$ cat config.mk
export PLATFORM = asap7
export DESIGN_NAME = intc_nested_flat
export DESIGN_NICKNAME = d
export VERILOG_FILES = /design/src/rtl/intc_nested_pkg.sv /design/src/rtl/intc_nested_if.sv /design/src/rtl/intc_nested_prio_enc.sv /design/src/rtl/intc_nested.sv /design/src/flat_wrapper.sv
export SDC_FILE = /design/constraint.sdc
export NUM_CORES = 1
export LEC_CHECK = 0
export BUFFER_PORTS_ARGS = -buffer_cell BUFx2_ASAP7_75t_R
export CORE_AREA = 1 1 9.7 9.9
export CORNER = TC
export CTS_BUF_LIST = BUFx4_ASAP7_75t_R
export CTS_CLUSTER_DIAMETER = 25
export CTS_CLUSTER_SIZE = 25
export DETAILED_ROUTE_END_ITERATION = 7
export DIE_AREA = 0 0 10.7 10.9
export PLACE_DENSITY = 0.63
export REMOVE_ABC_BUFFERS = 1
export SLEW_MARGIN = 25
export SYNTH_ARGS = -nofsm -noshare
export SYNTH_HDL_FRONTEND = slang
export SYNTH_SLANG_ARGS = --single-unit
$ cat constraint.sdc
# times in ps, capacitances in fF
create_clock -name clk -period 1050 [get_ports clk]
set_clock_uncertainty 10 [all_clocks]
set_input_delay 0 -clock clk [delete_from_list [all_inputs] [get_ports clk]]
set_output_delay 0 -clock clk [all_outputs]
set_load 2 [all_outputs]
$ cat src/rtl/intc_nested_pkg.sv
// Shared types and helpers for the nested interrupt controller.
// Holds the FSM state encoding, default vector map constants and the vector-address function.
// Imported by intc_nested and its sub-module.
package intc_pkg;

  typedef enum logic {
    IDLE   = 1'b0,
    ASSERT = 1'b1
  } intc_state_e;

  localparam int unsigned VEC_BASE_DEF   = 513;
  localparam int unsigned VEC_STRIDE_DEF = 20;

  // Full-width vector address; the caller truncates to its address width,
  // which gives the modulo-2^ADDR_W wrap.
  function automatic int unsigned vec_addr_calc(input int unsigned base,
                                                input int unsigned stride,
                                                input int unsigned id);
    return base + id * stride;
  endfunction

endpackage

$ cat src/rtl/intc_nested_if.sv
// Bus between peripheral/CPU side and the interrupt controller.
// master: drives int_e, mask_we, mask_d, int_ack, int_ret; reads status.
// slave : the controller; drives irq, vec_addr, irq_id, pending, in_service, depth, busy.
interface intc_nested_if #(
  parameter int N_CH   = 8,
  parameter int ADDR_W = 10
);
  localparam int IDX_W = $clog2(N_CH);
  localparam int DEP_W = $clog2(N_CH + 1);

  logic [N_CH-1:0]   int_e;
  logic              mask_we;
  logic [N_CH-1:0]   mask_d;
  logic              int_ack;
  logic              int_ret;
  logic              irq;
  logic [ADDR_W-1:0] vec_addr;
  logic [IDX_W-1:0]  irq_id;
  logic [N_CH-1:0]   pending;
  logic [N_CH-1:0]   in_service;
  logic [DEP_W-1:0]  depth;
  logic              busy;

  modport master (
    output int_e, mask_we, mask_d, int_ack, int_ret,
    input  irq, vec_addr, irq_id, pending, in_service, depth, busy
  );

  modport slave (
    input  int_e, mask_we, mask_d, int_ack, int_ret,
    output irq, vec_addr, irq_id, pending, in_service, depth, busy
  );
endinterface

$ cat src/rtl/intc_nested_prio_enc.sv
// Lowest-index-first priority encoder (bit 0 wins).
// Ports: i_req request vector; o_oh one-hot of winner; o_idx its index; o_vld any request.
// Purely combinational.
module intc_prio_enc #(
  parameter int N  = 8,
  parameter int IW = $clog2(N)
) (
  input  logic [N-1:0]  i_req,
  output logic [N-1:0]  o_oh,
  output logic [IW-1:0] o_idx,
  output logic          o_vld
);

  // Scan from the top down so the lowest set bit is the last assignment.
  always_comb begin
    o_idx = '0;
    for (int i = N - 1; i >= 0; i--) begin
      if (i_req[i]) o_idx = IW'(i);
    end
  end

  // Two's-complement trick isolates the lowest set bit.
  assign o_oh  = i_req & (~i_req + N'(1));
  assign o_vld = |i_req;

endmodule

$ cat src/rtl/intc_nested.sv
// Priority interrupt controller with nested service and per-channel masking (channel 0 highest).
// Ports: clk, reset (async, active-high), intc (slave modport: lines, mask, ack/ret in; irq, vector, status out).
// Macro INTC_NEST_EN enables nesting; undefined, a new irq waits until nothing is in service.
module intc_nested
  import intc_pkg::*;
#(
  parameter int          N_CH       = 8,
  parameter int          ADDR_W     = 10,
  parameter int unsigned VEC_BASE   = VEC_BASE_DEF,
  parameter int unsigned VEC_STRIDE = VEC_STRIDE_DEF
) (
  input  logic          clk,
  input  logic          reset,
  intc_nested_if.slave  intc
);

  localparam int IDX_W = $clog2(N_CH);
  localparam int DEP_W = $clog2(N_CH + 1);

`ifdef INTC_NEST_EN
  localparam bit NEST = 1'b1;
`else
  localparam bit NEST = 1'b0;
`endif

  logic [N_CH-1:0]   r_int_e_q;
  logic              r_armed;
  logic [N_CH-1:0]   r_pending;
  logic [N_CH-1:0]   r_enable;
  logic [N_CH-1:0]   r_in_service;
  logic [DEP_W-1:0]  r_depth;
  logic [ADDR_W-1:0] r_vec_addr;
  logic [IDX_W-1:0]  r_irq_id;
  intc_state_e       r_state;
  intc_state_e       w_state_nxt;

  logic [N_CH-1:0]   w_cand_oh, w_cur_oh;
  logic [IDX_W-1:0]  w_cand_idx, w_cur_idx;
  logic              w_cand_vld, w_cur_vld;
  logic              w_irq, w_ack, w_ret;
  logic [N_CH-1:0]   w_rise, w_ack_oh, w_ret_oh;
  logic [N_CH-1:0]   w_pending_nxt, w_in_service_nxt;
  logic [DEP_W-1:0]  w_depth_nxt;

  intc_prio_enc #(.N(N_CH)) u_cand (
    .i_req (r_pending & r_enable),
    .o_oh  (w_cand_oh),
    .o_idx (w_cand_idx),
    .o_vld (w_cand_vld)
  );

  intc_prio_enc #(.N(N_CH)) u_cur (
    .i_req (r_in_service),
    .o_oh  (w_cur_oh),
    .o_idx (w_cur_idx),
    .o_vld (w_cur_vld)
  );

  // irq comes straight from register state so it follows pending/mask/in_service
  // on the cycle they change; the FSM only tracks the request/ack phase.
  assign w_irq = w_cand_vld && (!w_cur_vld || (NEST && (w_cand_idx < w_cur_idx)));
  assign w_ack = intc.int_ack && w_irq;
  assign w_ret = intc.int_ret && w_cur_vld;

  // r_armed drops the first edge after reset so a line held high through
  // reset is not mistaken for a fresh request.
  assign w_rise   = intc.int_e & ~r_int_e_q & {N_CH{r_armed}};
  assign w_ack_oh = w_ack ? w_cand_oh : '0;
  assign w_ret_oh = w_ret ? w_cur_oh  : '0;

  // Rise wins over ack clear; ret clears from pre-edge in_service before ack sets.
  assign w_pending_nxt    = (r_pending & ~w_ack_oh) | w_rise;
  assign w_in_service_nxt = (r_in_service & ~w_ret_oh) | w_ack_oh;

  always_comb begin
    w_depth_nxt = '0;
    for (int i = 0; i < N_CH; i++) begin
      w_depth_nxt = w_depth_nxt + DEP_W'(w_in_service_nxt[i]);
    end
  end

  always_comb begin
    w_state_nxt = r_state;
    case (r_state)
      IDLE:    if (w_irq) w_state_nxt = ASSERT;
      ASSERT:  if (w_ack || !w_irq) w_state_nxt = IDLE;
      default: w_state_nxt = IDLE;
    endcase
  end

  always_ff @(posedge clk or posedge reset) begin
    if (reset) begin
      r_state      <= IDLE;
      r_int_e_q    <= '0;
      r_armed      <= 1'b0;
      r_pending    <= '0;
      r_enable     <= '1;
      r_in_service <= '0;
      r_depth      <= '0;
      r_vec_addr   <= '0;
      r_irq_id     <= '0;
    end else begin
      r_state      <= w_state_nxt;
      r_int_e_q    <= intc.int_e;
      r_armed      <= 1'b1;
      r_pending    <= w_pending_nxt;
      r_in_service <= w_in_service_nxt;
      r_depth      <= w_depth_nxt;
      if (intc.mask_we) r_enable <= intc.mask_d;
      if (w_ack) begin
        r_irq_id   <= w_cand_idx;
        r_vec_addr <= ADDR_W'(vec_addr_calc(VEC_BASE, VEC_STRIDE, 32'(w_cand_idx)));
      end
    end
  end

  assign intc.irq        = w_irq;
  assign intc.vec_addr   = r_vec_addr;
  assign intc.irq_id     = r_irq_id;
  assign intc.pending    = r_pending;
  assign intc.in_service = r_in_service;
  assign intc.depth      = r_depth;
  assign intc.busy       = |r_in_service;

endmodule

$ cat src/flat_wrapper.sv
// flat-port wrapper written by rule: the top's interface ports become plain ports
module intc_nested_flat import intc_pkg::*;
#(
  parameter int          N_CH       = 8,
  parameter int          ADDR_W     = 10,
  parameter int unsigned VEC_BASE   = VEC_BASE_DEF,
  parameter int unsigned VEC_STRIDE = VEC_STRIDE_DEF
)
  (clk, reset, intc_int_e, intc_mask_we, intc_mask_d, intc_int_ack, intc_int_ret, intc_irq, intc_vec_addr, intc_irq_id, intc_pending, intc_in_service, intc_depth, intc_busy);
  intc_nested_if #(.N_CH(N_CH), .ADDR_W(ADDR_W)) intc_i ();
  input  logic clk;
  input  logic reset;
  input wire logic [$bits(intc_i.int_e)-1:0] intc_int_e;
  input wire logic [$bits(intc_i.mask_we)-1:0] intc_mask_we;
  input wire logic [$bits(intc_i.mask_d)-1:0] intc_mask_d;
  input wire logic [$bits(intc_i.int_ack)-1:0] intc_int_ack;
  input wire logic [$bits(intc_i.int_ret)-1:0] intc_int_ret;
  output wire logic [$bits(intc_i.irq)-1:0] intc_irq;
  output wire logic [$bits(intc_i.vec_addr)-1:0] intc_vec_addr;
  output wire logic [$bits(intc_i.irq_id)-1:0] intc_irq_id;
  output wire logic [$bits(intc_i.pending)-1:0] intc_pending;
  output wire logic [$bits(intc_i.in_service)-1:0] intc_in_service;
  output wire logic [$bits(intc_i.depth)-1:0] intc_depth;
  output wire logic [$bits(intc_i.busy)-1:0] intc_busy;
  assign intc_i.int_e = intc_int_e;
  assign intc_i.mask_we = intc_mask_we;
  assign intc_i.mask_d = intc_mask_d;
  assign intc_i.int_ack = intc_int_ack;
  assign intc_i.int_ret = intc_int_ret;
  assign intc_irq = intc_i.irq;
  assign intc_vec_addr = intc_i.vec_addr;
  assign intc_irq_id = intc_i.irq_id;
  assign intc_pending = intc_i.pending;
  assign intc_in_service = intc_i.in_service;
  assign intc_depth = intc_i.depth;
  assign intc_busy = intc_i.busy;
  intc_nested #(.N_CH(N_CH), .ADDR_W(ADDR_W), .VEC_BASE(VEC_BASE), .VEC_STRIDE(VEC_STRIDE)) u_core (.clk(clk), .reset(reset), .intc(intc_i));
endmodule
==> results_dict.tcl, run 1 <==
set metrics [dict create \
    r2r_end "u_core.intc.depth[2]$_DFF_PP0_" \
    maxSlewViolCount 0 \
    rsz0062_at_grt "no" \
    grt_remaining_overflow 0 \
    path_class "flip-flop to flip-flop" \
    min_period_ps 631 \
    cts_buffers 5 \
    yosys.area.top_type "DFFASRHQNx1" \
    cts.sinks 45 \
    antenna_cells 0 \
    cts_tree "done" \
    synth_warnings 1 \
    power.density_nw_per_um2 4710 \
    dr.pass1.iters 4 \
    route.detailed.drc 0 \
    yosysMostFrequentCell "DFFASRHQNx1" \
    design_area_um2 45.6 \
    worst-r2r-cell-count 13 \
    crit_family "adder cells" \
    relSlewSlack 0.331 \
    endpoint "u_core.intc.depth[2]$_DFF_PP0_" \
    fmax_mhz 1580 \
    grt_pass1_vias 2472 \
    area_delta_synth_final_pct 40.3 \
    startpoint_type "flip-flop" \
    cellLeakagePower_uw 0.0316 \
    synth.ff_latch_count 45 \
    crit_required_ps 1083 \
    die_area_um2 117 \
    synthFlopType "DFFASRHQNx1" \
    crit_arrival_ps 664 \
    crit_chain "AND5x2 -> AND3x1 -> AO32x1 -> INVx1 -> FAx1 -> FAx1 -> INVx1 -> FAx1 -> INVx1 -> AND3x1 -> AO21x1 -> AND3x1 -> OR5x1" \
    drive_above_1_share 0.436 \
    r2r_start "u_core.intc.in_service[0]$_DFF_PP0_" \
    grt_pass1_wl_mm 1.13 \
    clkLatencyLatePin_ps 58 \
    drtAntennaViolNets 0 \
    placed_area_um2 39.5 \
    wl_per_cell_um 1.51 \
    viasPerCell 5.57 \
    cpPeakStageDelay_ps 92 \
    track_usage 0.0749 \
    ys_seq_area_frac 0.524 \
    die_y_um 10.9 \
    cp_max_fo 7 \
    crit_path_end_kind "flip-flop" \
    netlist_area_um2 32.5 \
    status "finished, final reports clean" \
    synth.area.top_cells "DFFASRHQNx1 52%, INVx1 5.2%, NAND2x1 4.3%, OA21x2 3.8%, AND3x1 3.2%" \
    regToRegSetupSlack_ps 419 \
    hold_viol_final 0 \
    synth_common_cells "45 x DFFASRHQNx1, 39 x INVx1, 16 x NAND2x1, 12 x AND3x1, 12 x OA21x2" \
    worst_pin_slew_ps 214 \
    post-route-period-util 0.601 \
    max-vdd-ir-drop_mv 1.34 \
    boundaryPins 56 \
    ys_types 29 \
    finalSetupTns_ps 0 \
    final_nets 408 \
    via_count 2499 \
    cts_buffer_depth 2 \
    gp_congestion 0.547 \
    htreeDepth 2 \
    synth.top_cell.area_share 0.524 \
    hold_class "input pin to flip-flop" \
    place_hpwl_um 487 \
    slowest_stage "FAx1" \
    postSynth.asyncResetShare 1.00 \
    maxCapViolCount 0 \
    die_x_um 10.7 \
    num_rows 32 \
    clockRootBuffer "BUFx4" \
    timing.critical_path.buf_inv 3 \
    io_buffers 53 \
    clkTransAtPathRegs_ps 25 \
    netlist_instances 213 \
    cp.depth 13 \
    start_util 0.436 \
    crit_start "u_core.intc.in_service[0]$_DFF_PP0_" \
    syn_area_per_cell_um2 0.153 \
    grt_max_degree 46 \
    core-area_um2 74.6 \
    dr.first_iter.drc_count 59 \
    finalSetupViolations 0 \
    drt-total-wl_um 676 \
]
[worst reg2reg max path, stage delays in order (launching register included)]
cell	delay, ps
DFFASRHQNx1	85
AND5x2	48
AND3x1	49
AO32x1	47
INVx1	21
FAx1	92
FAx1	85
INVx1	19
FAx1	45
INVx1	27
AND3x1	29
AO21x1	17
AND3x1	24
OR5x1	19
[layer usage]
| layer | vias up | global-route usage | share of wire | wire length [um] |
|---|---|---|---|---|
| M1 | 990 | - | - | - |
| M2 | 1368 | 0.154 | 0.35 | 236 |
| M3 | 110 | 0.154 | 0.52 | 350 |
| M4 | 31 | 0.0273 | 0.083 | 56 |
| M5 | 0 | 0.0308 | 0.047 | 32 |
| M6 | 0 | 0 | 0 | 0 |
| M7 | - | 0 | 0 | 0 |
[where the power goes]
group	total [uW]	switching (uW)	internal [uW]
Clock	27.1	16.2	11.0
Combinational	115	61.4	53.5
Sequential	72.6	12.2	60.4
[cells by family after synthesis]
group | after synthesis | share of synthesized area
xor gates and xnor gates | 5 | 0.0247
and+or+nand+nor | 58 | 0.169
DFF | 45 | 0.524
AOI/OAI and AO/OA | 52 | 0.183
other | 2 | 0.00269
buffers and inverters | 48 | 0.0771
adders and majority gates | 3 | 0.0188
[worst min-delay path by stage]
stage,from,end,slack [ps],cells past startpoint
2_1_floorplan,intc_int_e[0],u_core.r_int_e_q[0]$_DFF_PP0_,-20,0
3_3_place_gp,intc_int_e[0],u_core.r_int_e_q[0]$_DFF_PP0_,-3,1
3_5_place_dp,intc_int_e[0],u_core.r_int_e_q[0]$_DFF_PP0_,-3,1
4_1_cts,intc_int_ack,u_core.intc.vec_addr[0]$_DFFE_PP0P_,0.8,4
5_1_grt,intc_mask_d[0],u_core.r_enable[0]$_DFFE_PP1P_,0.2,5
6_report,intc_int_ack,u_core.intc.vec_addr[0]$_DFFE_PP0P_,0.5,4
[layout make-up]
cell class | instances | area, um2
fill | 430 | 29.0
sequential | 45 | 17.1
multi-input combinational | 118 | 12.9
timing repair buffer | 127 | 9.26
tie | 48 | 2.10
tap | 64 | 1.87
inverter | 39 | 1.72
clock buffer | 6 | 0.612
clock inverter | 2 | 0.131
[flip-flops by register name, summed over array words and instances, names as in the netlist]
register / cells
u_core.r_enable: 8
u_core.r_int_e_q: 8
u_core.intc.depth: 4
u_core.intc.irq_id: 3
u_core.intc.vec_addr: 5
u_core.intc.in_service: 8
u_core.r_armed: 1
u_core.intc.pending: 8
[cells in the final DEF, fill, tap and decap left out, drive strengths merged]
cell,netlist,final
AO21,9,9
OR4,3,3
BUF,9,133
OA22,3,3
OA211,1,1
AOI211,1,1
NAND3,1,1
OAI22,6,6
AND5,1,1
TIELO,1,2
INV,39,41
OR2,7,7
NOR2,8,8
AND3,12,12
XNOR2,3,3
FA,3,3
OAI21,8,8
OR5,2,2
AND2,3,3
OA21,12,12
OR3,5,5
AOI21,3,3
DFFASRHQN,45,45
NAND2,16,16
XOR2,2,2
TIEHI,1,46
AO32,9,9
[per-stage QoR]
step	setup slack (ps)	util	hold slack (ps)	power (uW)	std cells
after floorplan	466	-	-20.4	157	250
after global placement	443	0.529	-3.28	183	367
after detailed placement	424	0.529	-3.19	184	367
after CTS	421	0.610	0.836	216	448
after global routing	397	0.611	0.234	224	449
final	419	0.611	0.522	215	449
[repair_timing]
| item | 4_1_cts | 5_1_grt |
|---|---|---|
| setup buffers | 0 | 0 |
| gates resized for setup | 0 | 0 |
| hold endpoints to repair | 70 | 1 |
| hold buffers | 73 | 1 |
Note: power is estimated with default switching activity, not from simulation.
==> inputs of run 2 (changes only) <==
Clock period 1050 ps to 655 ps, I/O delays scaled along.
==> run 2 against run 1 <==
Effect of this change: utilization decreased by 0.61 points; sequential power rose by 60%; clock power grew 42%; final area down 0.99%; sequential cell count unchanged; worst setup slack lost 390 ps; final cell count decreased by 1.3%; routed wire length shrank 4.3%; sequential share of layout area up 0.37 points; register-to-register slack got worse by 390 ps; highest routed layer unchanged; worst hold slack improved by 0.72 ps.
==> results_dict.tcl, run 2 (synthesis results as in run 1) <==
set metrics [dict create \
    hold_viol_final 0 \
    status "finished, final reports clean" \
    crit_family "adder cells" \
    clockRootBuffer "BUFx4" \
    die_x_um 10.7 \
    maxSlewViolCount 0 \
    grt_pass1_wl_mm 1.11 \
    crit_required_ps 688 \
    antenna_cells 0 \
    via_count 2488 \
    finalSetupTns_ps 0 \
    place_hpwl_um 479 \
    die_area_um2 117 \
    boundaryPins 56 \
    finalSetupViolations 0 \
    placed_area_um2 39.6 \
    clkTransAtPathRegs_ps 25 \
    grt.m2_usage 0.151 \
    track_usage 0.0725 \
    grt_pass1_vias 2497 \
    timing.critical_path.buf_inv 3 \
    maxCapViolCount 0 \
    design_area_um2 45.2 \
    power.density_nw_per_um2 7480 \
    cts.sinks 45 \
    post-route-period-util 0.952 \
    cts_buffers 5 \
    wl_per_cell_um 1.46 \
    area_delta_synth_final_pct 38.9 \
    dr.pass1.iters 3 \
    drt-total-wl_um 647 \
    final_cell_mix "122 x BUFx2, 46 x TIEHIx1, 45 x DFFASRHQNx1" \
    cpPeakStageDelay_ps 91 \
    post_cts.repair.setup_buffers 0 \
    num_rows 32 \
    dr.first_iter.drc_count 32 \
    route.detailed.drc 0 \
    rsz0062_at_grt "no" \
    max-vdd-ir-drop_mv 2.31 \
    fillers 420 \
    cts_buffer_depth 2 \
    cts_tree "done" \
    fmax_mhz 1600 \
    min_period_ps 624 \
    crit_path_end_kind "flip-flop" \
    path_class "flip-flop to flip-flop" \
    grt_remaining_overflow 0 \
    cp_max_fo 7 \
    hold_class "input pin to flip-flop" \
    final_nets 404 \
    slowest_stage "FAx1" \
    die_y_um 10.9 \
    cellLeakagePower_uw 0.0311 \
    use_m3 0.149 \
    startpoint_type "flip-flop" \
    clkLatencyLatePin_ps 57 \
    gr-usage-m4 0.0276 \
    relSlewSlack 0.328 \
    htreeDepth 2 \
    start_util 0.436 \
    io_buffers 53 \
    gp_congestion 0.548 \
    viasPerCell 5.62 \
    layout_commonest_cell "BUFx2" \
    grt-busiest-layer "M2" \
    drive_above_1_share 0.427 \
    core-area_um2 74.6 \
    final_core_util 0.605 \
    crit_chain "AND5x2 -> AND3x1 -> AO32x1 -> INVx1 -> FAx1 -> FAx1 -> INVx1 -> FAx1 -> INVx1 -> AND3x1 -> AO21x1 -> AND3x1 -> OR5x1" \
    crit_arrival_ps 656 \
    worst_pin_slew_ps 215 \
    grt_max_degree 46 \
    drtAntennaViolNets 0 \
]
## run 2: changes by cell type in the layout (fill, tap and decap cells not counted), sizes merged
cell / before / now
BUF: 133 / 128
INV: 41 / 40
## run 2: final timing paths
| check | from | to | slack (ps) | cells after the start |
|---|---|---|---|---|
| max in group asynchronous | reset | u_core.r_enable[4]$_DFFE_PP1P_ | 526 | 4 |
| max reg2reg | u_core.intc.in_service[0]$_DFF_PP0_ | u_core.intc.depth[2]$_DFF_PP0_ | 31 | 13 |
| max | u_core.intc.in_service[0]$_DFF_PP0_ | u_core.intc.depth[2]$_DFF_PP0_ | 31 | 13 |
| min in group asynchronous | reset | u_core.intc.irq_id[0]$_DFFE_PP0P_ | 10 | 4 |
| min | intc_int_e[3] | u_core.r_int_e_q[3]$_DFF_PP0_ | 1 | 5 |
| min reg2reg | u_core.intc.vec_addr[7]$_DFFE_PP0P_ | u_core.intc.vec_addr[7]$_DFFE_PP0P_ | 46 | 1 |
## run 2: cell type report
type	instances	area, um2	area share
sequential	45	17.1	0.378
tap	64	1.87	0.0413
timing repair buffer	123	8.98	0.199
clock buffer	5	0.510	0.0113
multi-input combinational	118	12.9	0.285
inverter	39	1.72	0.0381
clock inverter	1	0.0583	0.00129
tie	48	2.10	0.0465
## run 2: power breakdown
part,switching [uW],internal [uW],total (uW)
Sequential,19.1,96.9,116
Clock,24.2,14.4,38.5
Combinational,97.9,85.6,184
Total,141,197,338
## run 2: layer usage
layer,wire length [um],vias to the layer above,share of wire
M2,229,1359,0.35
M5,26,0,0.040
M1,-,980,-
M3,329,119,0.51
M6,0,0,0
M4,61,30,0.094
M7,0,-,0
## run 2: metrics by stage
| step | setup slack [ps] | hold slack, ps | total power, uW | instances |
|---|---|---|---|---|
| after CTS | 29.5 | 0.00816 | 340 | 441 |
| after global placement | 47.4 | -3.26 | 293 | 368 |
| final | 31.3 | 1.24 | 338 | 443 |
| after global routing | 2.52 | 0.493 | 353 | 443 |
| after floorplan | 71.2 | -20.4 | 251 | 250 |
| after detailed placement | 32.3 | -3.19 | 294 | 368 |
## run 2: timing repair
item / 4_1_cts / 5_1_grt
gates resized for setup: 0 / 0
endpoints found under the setup margin: 0 / 0
hold buffers: 67 / 2
hold endpoints to repair: 68 / 2
## run 2: worst min-delay path, delay by kind of cell
| kind | cells | cell delay (ps) |
|---|---|---|
| buffers and inverters | 5 | 84 |
==> inputs of run 3 (changes only) <==
Settings changed: CORE_AREA 1 1 9.7 9.9 to 1 1 7.4 13.8, DIE_AREA 0 0 10.7 10.9 to 0 0 8.4 14.8, PLACE_DENSITY 0.63 to 0.62, SYNTH_HIERARCHICAL from default to 1, SYNTH_MINIMUM_KEEP_SIZE from default to 0.
==> run 3 against run 2 <==
Effect of this change: utilization shrank 1.6 points; die area grew 6.6%; final area grew 5.5%; first-iteration DRC count shrank 34%; clock-buffer cell count grew 1; clock power grew 12%; critical path depth grew 4; critical path type unchanged; critical endpoint is now u_core/intc.depth[2]$_DFF_PP0_; highest routed layer unchanged.
==> results_dict.tcl, run 3 <==
set metrics [dict create \
    finalSetupViolations 0 \
    hold_class "input pin to flip-flop" \
    cp.depth 17 \
    die_y_um 14.8 \
    drtAntennaViolNets 0 \
    p_total_uw 392 \
    cts_tree "done" \
    fillers 470 \
    clkTransAtPathRegs_ps 25 \
    cts.sinks 45 \
    cellLeakagePower_uw 0.0327 \
    cp_max_fo 13 \
    dr.pass1.iters 2 \
    internal_power_uw 232 \
    cpPeakStageDelay_ps 65 \
    startpoint_type "flip-flop" \
    hold_viol_final 0 \
    final_cell_mix "123 x BUFx2, 48 x INVx1, 46 x TIEHIx1" \
    power_frac_clock 0.110 \
    crit_path_end_kind "flip-flop" \
    clkLatencyLatePin_ps 57 \
    drive_above_1_share 0.441 \
    slowest_stage "DFFASRHQNx1" \
    start_util 0.415 \
    min_from "intc_int_ack" \
    gp_congestion 0.543 \
    area_delta_synth_final_pct 41.9 \
    cts_buffers 5 \
    maxCapViolCount 0 \
    path_class "flip-flop to flip-flop" \
    crit_chain "NOR2x1 -> OR2x2 -> OR3x1 -> OR5x1 -> AND3x4 -> NAND2x1 -> NAND2x1 -> FAx1 -> INVx1 -> FAx1 -> INVx1 -> FAx1 -> INVx1 -> FAx1 -> NOR2x1 -> OA211x2 -> AOI21x1" \
    fmax_mhz 1600 \
    hold_depth 5 \
    min_period_ps 626 \
    relSlewSlack 0.348 \
    rsz0062_at_grt "no" \
    post-route-period-util 0.955 \
    track_usage 0.0714 \
    cts_buffer_depth 2 \
    crit_required_ps 684 \
    io_buffers 53 \
    netlist_area_um2 33.6 \
    clockRootBuffer "BUFx4" \
    worst-r2r-cell-count 17 \
    multi_input_area_um2 13.2 \
    place_hpwl_um 508 \
    hold_end "u_core/intc.depth[2]$_DFF_PP0_" \
    p_comb_frac 0.607 \
    final_nets 434 \
    seqPwrFrac 0.283 \
    finalSetupTns_ps 0 \
    grt_max_degree 46 \
    die_x_um 8.40 \
    maxSlewViolCount 0 \
    power.density_nw_per_um2 8220 \
    grt_pass1_wl_mm 1.09 \
    switching_share 0.409 \
    viasPerCell 5.08 \
    max-vdd-ir-drop_mv 1.87 \
    die_area_um2 124 \
    dr.first_iter.drc_count 21 \
    num_rows 47 \
    route.detailed.drc 0 \
    drt-total-wl_um 669 \
    grt_pass1_vias 2644 \
    syn_area_per_cell_um2 0.142 \
    layout_commonest_cell "BUFx2" \
    p_sw_uw 160 \
    grt_remaining_overflow 0 \
    r2r_start "u_core/intc.pending[3]$_DFF_PP0_" \
    boundaryPins 56 \
    netlist_instances 237 \
    core-area_um2 80.9 \
    crit_arrival_ps 655 \
    crit_family "simple AND/OR/NAND/NOR gates" \
    htreeDepth 2 \
    synth_warnings 35 \
    seq_area_um2 17.1 \
    worst_pin_slew_ps 209 \
    timing.critical_path.buf_inv 3 \
    r2r_end "u_core/intc.depth[2]$_DFF_PP0_" \
    via_count 2559 \
    path_common_cell "FAx1" \
    regToRegSetupSlack_ps 29 \
    wl_per_cell_um 1.33 \
    status "finished, final reports clean" \
    antenna_cells 0 \
]
[run 3: cell types whose count changed in the layout (fill, tap and decap cells not counted), sizes merged, moves of 4 or more]
cell,delta
NOR2,+7
OR2,-4
OAI21,-7
OA21,+4
NAND2,+13
BUF,+8
AND4,+4
OAI22,-6
AND2,+9
INV,+12
[run 3: how the worst max path moves through the flow]
stage                                           from                             end
floorplan             u_core/r_enable[3]$_DFFE_PP1P_  u_core/intc.depth[2]$_DFF_PP0_
CTS                   u_core/r_enable[3]$_DFFE_PP1P_  u_core/intc.depth[2]$_DFF_PP0_
global placement      u_core/r_enable[3]$_DFFE_PP1P_  u_core/intc.depth[2]$_DFF_PP0_
detailed placement    u_core/r_enable[3]$_DFFE_PP1P_  u_core/intc.depth[2]$_DFF_PP0_
global route        u_core/intc.pending[3]$_DFF_PP0_  u_core/intc.depth[2]$_DFF_PP0_
finish              u_core/intc.pending[3]$_DFF_PP0_  u_core/intc.depth[2]$_DFF_PP0_
[run 3: stage by stage]
step                 util  instance area [um2]  worst slack [ps]  cells  hold slack [ps]
floorplan               -                 34.6              28.8    272            -20.4
global placement    0.514                 41.6              25.8    423            -3.25
detailed placement  0.514                 41.6              17.3    423            -3.20
CTS                 0.586                 47.4              15.3    501            0.341
global route        0.589                 47.7              1.70    504            0.501
finish              0.589                 47.7              29.2    504             1.32
[run 3: timing repair]
item                                    4_1_cts  5_1_grt
hold buffers                                 70        0
gates resized for setup                       0        0
setup buffers                                 0        3
endpoints found under the setup margin        0        1
endpoints found under the hold margin        79        0
[run 3: layout make-up]
class | instances | share of cell area
multi-input cells | 129 | 0.277
tie cells | 48 | 0.0441
flip-flops and latches | 45 | 0.358
inverters | 50 | 0.0468
clock buffers | 6 | 0.0128
clock inverters | 2 | 0.00275
repair buffers | 130 | 0.201
well taps | 94 | 0.0575
[run 3: power by group through the flow]
stage,Combinational (uW),Clock [uW],Sequential (uW)
detailed placement,225,0,113
global route,250,45.8,112
finish,238,43.2,111
global placement,224,0,113
floorplan,169,0,112
CTS,234,43.9,111
[run 3: routing by layer]
layer / wire length, um / track usage / vias to the layer above
M1: - / - / 1028
M2: 192 / 0.105 / 1376
M3: 387 / 0.179 / 119
M4: 51 / 0.0237 / 36
M5: 38 / 0.0346 / 0
M6: 0 / 0 / 0
M7: 0 / 0 / -
[run 3: worst reg2reg max path, stage by stage, from the launching register on]
cell	delay (ps)
DFFASRHQNx1	65
NOR2x1	25
OR2x2	29
OR3x1	29
OR5x1	54
AND3x4	40
NAND2x1	22
NAND2x1	19
FAx1	53
INVx1	18
FAx1	46
INVx1	17
FAx1	23
INVx1	18
FAx1	57
NOR2x1	23
OA211x2	46
AOI21x1	14
